## src/rtl/seq_frame_tx.sv

```systemverilog
// rtl/seq_frame_tx.sv - serial frame transmitter: preamble 1011, payload MSB first, optional parity, zero gap.
// Optional even-parity bit is compiled in with SEQ_FRAME_TX_PARITY_EN.
module seq_frame_tx #(
  parameter int DATA_W   = 8,
  parameter int GAP_BITS = 2
) (
  input  logic              clk,
  input  logic              reset,
  input  logic              in_valid,
  input  logic [DATA_W-1:0] in_data,
  output logic              in_ready,
  output logic              data_out,
  output logic              busy,
  output logic              frame_done,
  output logic [2:0]        state
);

  localparam int CNT_W = $clog2(DATA_W + 1);
  localparam int GAP_W = $clog2(GAP_BITS + 1);

  localparam logic [2:0] IDLE = 3'd0;
  localparam logic [2:0] PRE  = 3'd1;
  localparam logic [2:0] DATA = 3'd2;
`ifdef SEQ_FRAME_TX_PARITY_EN
  localparam logic [2:0] PAR  = 3'd3;
`endif
  localparam logic [2:0] GAP  = 3'd4;

  localparam logic [3:0] PRE_PAT = 4'b1011;

  logic [2:0]        state_q, state_d;
  logic [1:0]        pre_idx_q, pre_idx_d;
  logic [CNT_W-1:0]  bit_cnt_q, bit_cnt_d;
  logic [GAP_W-1:0]  gap_cnt_q, gap_cnt_d;
  logic [DATA_W-1:0] shift_q, shift_d;
  logic              data_out_q, data_out_d;
  logic              frame_done_q, frame_done_d;
  logic              busy_q, busy_d;
`ifdef SEQ_FRAME_TX_PARITY_EN
  logic              parity_q, parity_d;
`endif

  always_ff @(posedge clk) begin
    if (reset) begin
      state_q      <= IDLE;
      pre_idx_q    <= '0;
      bit_cnt_q    <= '0;
      gap_cnt_q    <= '0;
      shift_q      <= '0;
      data_out_q   <= 1'b0;
      frame_done_q <= 1'b0;
      busy_q       <= 1'b0;
`ifdef SEQ_FRAME_TX_PARITY_EN
      parity_q     <= 1'b0;
`endif
    end else begin
      state_q      <= state_d;
      pre_idx_q    <= pre_idx_d;
      bit_cnt_q    <= bit_cnt_d;
      gap_cnt_q    <= gap_cnt_d;
      shift_q      <= shift_d;
      data_out_q   <= data_out_d;
      frame_done_q <= frame_done_d;
      busy_q       <= busy_d;
`ifdef SEQ_FRAME_TX_PARITY_EN
      parity_q     <= parity_d;
`endif
    end
  end

  always_comb begin
    state_d   = state_q;
    pre_idx_d = pre_idx_q;
    bit_cnt_d = bit_cnt_q;
    gap_cnt_d = gap_cnt_q;
    shift_d   = shift_q;
`ifdef SEQ_FRAME_TX_PARITY_EN
    parity_d  = parity_q;
`endif
    case (state_q)
      IDLE: begin
        if (in_valid) begin
          state_d   = PRE;
          pre_idx_d = 2'd0;
          shift_d   = in_data;
`ifdef SEQ_FRAME_TX_PARITY_EN
          parity_d  = ^in_data;
`endif
        end
      end
      PRE: begin
        if (pre_idx_q == 2'd3) begin
          state_d   = DATA;
          bit_cnt_d = CNT_W'(DATA_W);
        end else begin
          pre_idx_d = pre_idx_q + 2'd1;
        end
      end
      DATA: begin
        if (bit_cnt_q == CNT_W'(1)) begin
`ifdef SEQ_FRAME_TX_PARITY_EN
          state_d   = PAR;
`else
          state_d   = GAP;
          gap_cnt_d = GAP_W'(GAP_BITS);
`endif
        end else begin
          bit_cnt_d = bit_cnt_q - CNT_W'(1);
        end
      end
`ifdef SEQ_FRAME_TX_PARITY_EN
      PAR: begin
        state_d   = GAP;
        gap_cnt_d = GAP_W'(GAP_BITS);
      end
`endif
      GAP: begin
        if (gap_cnt_q == GAP_W'(1)) begin
          state_d = IDLE;
        end else begin
          gap_cnt_d = gap_cnt_q - GAP_W'(1);
        end
      end
      default: state_d = IDLE;
    endcase
    // The MSB leaving now is registered onto the line, so consume it on the same edge
    if (state_d == DATA) begin
      shift_d = shift_q << 1;
    end
  end

  // Line value is decoded from the upcoming state so it lands registered in that state's cycle
  always_comb begin
    data_out_d   = 1'b0;
    frame_done_d = 1'b0;
    busy_d       = (state_d != IDLE);
    case (state_d)
      PRE:  data_out_d = PRE_PAT[2'd3 - pre_idx_d];
      DATA: data_out_d = shift_q[DATA_W-1];
`ifdef SEQ_FRAME_TX_PARITY_EN
      PAR:  data_out_d = parity_q;
`endif
      GAP:  frame_done_d = (gap_cnt_d == GAP_W'(1));
      default: data_out_d = 1'b0;
    endcase
  end

  assign state      = state_q;
  assign data_out   = data_out_q;
  assign busy       = busy_q;
  assign frame_done = frame_done_q;
  assign in_ready   = (state_q == IDLE) && !reset;

endmodule
```

## config.mk

```make
export PLATFORM = asap7
export DESIGN_NAME = seq_frame_tx
export DESIGN_NICKNAME = d
export VERILOG_FILES = /design/src/rtl/seq_frame_tx.sv
export SDC_FILE = /design/constraint.sdc
export NUM_CORES = 1
export LEC_CHECK = 0
export BUFFER_PORTS_ARGS = -buffer_cell BUFx2_ASAP7_75t_R
export CORE_MARGIN = 3
export CORE_UTILIZATION = 30
export CORNER = TC
export CTS_CLUSTER_SIZE = 14
export DETAILED_ROUTE_END_ITERATION = 8
export MAX_ROUTING_LAYER = M5
export SLEW_MARGIN = 20
export SYNTH_ARGS = -nofsm -noshare
export SYNTH_HDL_FRONTEND = slang
export SYNTH_SLANG_ARGS = --single-unit
```

## constraint.sdc

```tcl
# times in ps, capacitances in fF
create_clock -name clk -period 310 [get_ports clk]
set_input_delay 15.5 -clock clk [delete_from_list [all_inputs] [get_ports clk]]
set_output_delay 15.5 -clock clk [all_outputs]
set_load 3 [all_outputs]
```

==> summary.md <==
| Metric | Value |
|---|---|
| Run status | `complete, no violations` |
| Antenna diode count | `0` |
| CTS tree | `done` |
| Min Tclk post-route | `272 ps` |
| Slew margin rel. | `72.2%` |
| Commonest cells in the netlist | `22 x DFFHQNx1_ASAP7_75t_R, 14 x OA21x2_ASAP7_75t_R, 12 x INVx1_ASAP7_75t_R` |
| CTS max path bufs | `2` |
| Maximum net fanout on the critical path | `9` |
| DRC | `0` |
| Measured slew at the worst slew-check pin | `~90 ps` |
| Cell with the most instances after synthesis | `DFFHQNx1_ASAP7_75t_R` |
| Max VDD drop | `1700 uV` |
| First-pass GRT wire length | `516 um` |
| Slack of the worst reg-to-reg path | `around 38 ps` |
| Pre-antenna DRT Iters | `2` |
| Startpoint of the most critical setup path | `state[2]$_SDFF_PP0_` |
| Half-perimeter wire length of the detailed placement result | `249 um` |
| Total wirelength of the detailed-routed design | `318 um` |
| Clock latency reported for the late side of the worst-skew pair | `47 ps` |
| Share of synthesized cell area in and, or, nand and nor gates | `20.2%` |
| Total core area | `between 50 and 60 sq um` |
| Critical path endpoint category | `register` |
| Overflow left after global routing | `0` |
| Vias in the first global route | `1033` |
| Final setup margin | `37.9 ps` |
| Period Utilization, post-route | `87.8%` |
| Cell row count | `27` |
| Syn. warnings | `1` |
| Hold Crit Depth | `3` |
| Compound-gate portion of the synthesized area | `30.8%` |
| Post-Syn Nets | `between 100 and 150` |
| Final number of max-transition violations | `0` |
| M4 WL post-DR | `47 um` |
| Post-synthesis cell type count | `29` |
| H-tree Lvls | `1` |
| Setup slack at placement | `around 40 ps` |
| Number of fillers in the final layout | `267` |
| Post-CTS sizing | `0` |
| RR Startpoint | `state[2]$_SDFF_PP0_` |
| Setup repair after global routing missed its margin | `no` |
| Sequential cell area | `6.42 sq um` |
| Die X-Extent | `13.6 um` |
| Static Leakage | `16.9 nW` |
| Setup Crit Path Kind | `register to register` |
| Reg2reg end | `shift_q[0]$_SDFFE_PP0P_` |
| Cell area after synthesis | `between 15 and 20 sq um` |
| Share of synthesized area occupied by flip-flops and latches | `37.3%` |
| Global routing usage summed across all routing layers | `2.85%` |
| Max-Cap Viols | `0` |
| Number of standard cells after synthesis | `128` |
| Maximum operating frequency | `3680 MHz` |
| Starting Density | `31.4%` |
| Area share of the leading cell type in the synthesized netlist | `37.3%` |
| Die Outline Area | `184 sq um` |
| Area Overhead vs Synth | `14.1%` |
| Worst clock skew on the final layout | `3.43 ps` |
| Final ANT Viol Nets | `0` |
| Post-DR vias/cell | `5.75` |
| Worst hold start | `reset` |
| Height of the die | `13.6 um` |
| Total negative slack | `0 ps` |
| Clock-pin slew reported for the worst setup and hold paths after clock tree synthesis | `37 ps` |
| I/O pin count | `18` |
| Drt first-iter violations | `35` |
| Hold-critical path endpoint | `shift_q[7]$_SDFFE_PP0P_` |
| Hold Crit Class | `input pin to register` |
| Flip-flop and latch count after synthesis | `22` |
| Count of final hold-check violations | `0` |
| Weighted congestion at the end of routability-driven global placement | `0.556` |
| Cells taking the most area after synthesis | `DFFHQNx1_ASAP7_75t_R 37%, OA21x2_ASAP7_75t_R 8.3%, AOI211x1_ASAP7_75t_R 8.1%, OA211x2_ASAP7_75t_R 6.1%, NAND2x1_ASAP7_75t_R 5.1%` |
| Type of origin of the critical path | `register` |
| Mean instance size in the synthesized netlist | `approximately 0.13 sq um` |
| Post-CTS setup-driven buffer insertion count | `0` |
| Sink Count | `22` |
| Library cell used as clock root buffer | `BUFx2_ASAP7_75t_R` |
| Final count of negative-setup-slack endpoints | `0` |
| Area occupied by multi-input gates | `9.42 sq um` |
| Leading register cell type out of synthesis | `DFFHQNx1_ASAP7_75t_R` |
| Power per Cell Area | `7420 nW/um^2` |
| Post-CTS Hold Buffers | `2` |
| Share of cells above drive strength 1 | `45.8%` |
| Number of port buffers | `17` |
| Share of synthesized flip-flops with an asynchronous set or reset | `0%` |
| Inserted Clock Buffers | `3` |
| Highest routed metal layer | `M5` |
| Fraction of the mapped netlist area in adder cells | `0%` |
| Pin count of the biggest net entering global routing | `18` |
| Final net count | `155` |
| Share of the synthesized netlist area taken by xor and xnor gates | `3.73%` |
| Required time reported for the critical path endpoint | `346 ps` |
| Wire length per cell | `roughly 1.6 um` |
| Path depth of the worst reg2reg path | `4` |
| M2 Routed Length | `137 um` |
| Cell taking the most area after synthesis | `DFFHQNx1_ASAP7_75t_R` |
| WL M3 | `128 um` |
| Via Count | `1127` |
| Arr. time, crit path | `308 ps` |
| Largest family of logic cells by synthesized area | `compound AO/OA/AOI/OAI gates` |
[final cells by class]
type,count,share of cell area [%]
Clock buffer,3,1.11
Multi-Input combinational cell,85,48.0
Timing Repair Buffer,20,7.50
Inverter,12,2.67
Sequential cell,22,32.7
Tap cell,54,8.02
[stage by stage]
stage	util (%)	total power, mW	cells	instance area, sq um	hold WS, ps
3_3_place_gp	35.2	0.114	191	19.3	48.1
5_1_grt	35.9	0.150	196	19.6	6.64
2_1_floorplan	-	0.110	128	17.2	39.7
3_5_place_dp	35.2	0.114	191	19.3	49.1
4_1_cts	35.9	0.147	196	19.6	5.81
6_report	35.9	0.146	196	19.6	6.29
[logic make-up (layout without fill, tap and decap cells)]
family	after synthesis	count (layout)
AOI/OAI and AO/OA	43	43
and+or+nand+nor	38	38
DFF	22	22
buffers and inverters	21	35
xor gates and xnor gates	4	4
[where the power goes]
part           leakage (nW)  switching, mW  internal (mW)
Combinational          11.8         0.0104         0.0111
Clock                 0.205         0.0249         0.0102
Sequential             4.89        0.00215         0.0868
[cells in the final DEF, fill, tap and decap left out, drive strengths merged, types with 4 or more instances in the layout]
cell / synthesis / routed
AND2: 7 / 7
AND3: 5 / 5
AND4: 4 / 4
AO21: 5 / 5
AOI211: 8 / 8
BUF: 9 / 23
DFFHQN: 22 / 22
INV: 12 / 12
NAND2: 10 / 10
NOR2: 4 / 4
OA21: 14 / 14
OA211: 9 / 9
[critical path, cell delays in order (launching register included)]
cell and delay [ps]:
DFFHQNx1_ASAP7_75t_R 84, NAND2x1_ASAP7_75t_R 28, OR3x1_ASAP7_75t_R 56, OAI21x1_ASAP7_75t_R 50
AND3x2_ASAP7_75t_R 41
[how the worst max path moves through the flow]
stage	end	cells after the start
final	shift_q[0]$_SDFFE_PP0P_	4
after global routing	shift_q[0]$_SDFFE_PP0P_	4
after CTS	shift_q[0]$_SDFFE_PP0P_	4
after detailed placement	shift_q[0]$_SDFFE_PP0P_	4
after global placement	shift_q[0]$_SDFFE_PP0P_	4
after floorplan	bit_cnt_q[0]$_SDFFE_PP0P_	5
[flip-flops by register name, summed over array words and instances (netlist names)]
signal and cells:
bit_cnt_q 4, busy 1, data_out 1, frame_done 1
gap_cnt_q 2, pre_idx_q 2, shift_q 8, state 3
[metal layers]
metal	global-route usage [%]	vias to the layer above
M1	-	477
M2	5.00	600
M3	3.47	44
M4	1.91	6
M5	0.442	0
M6	-	0
M7	-	-
No activity file was read; power rests on OpenSTA's default activity.
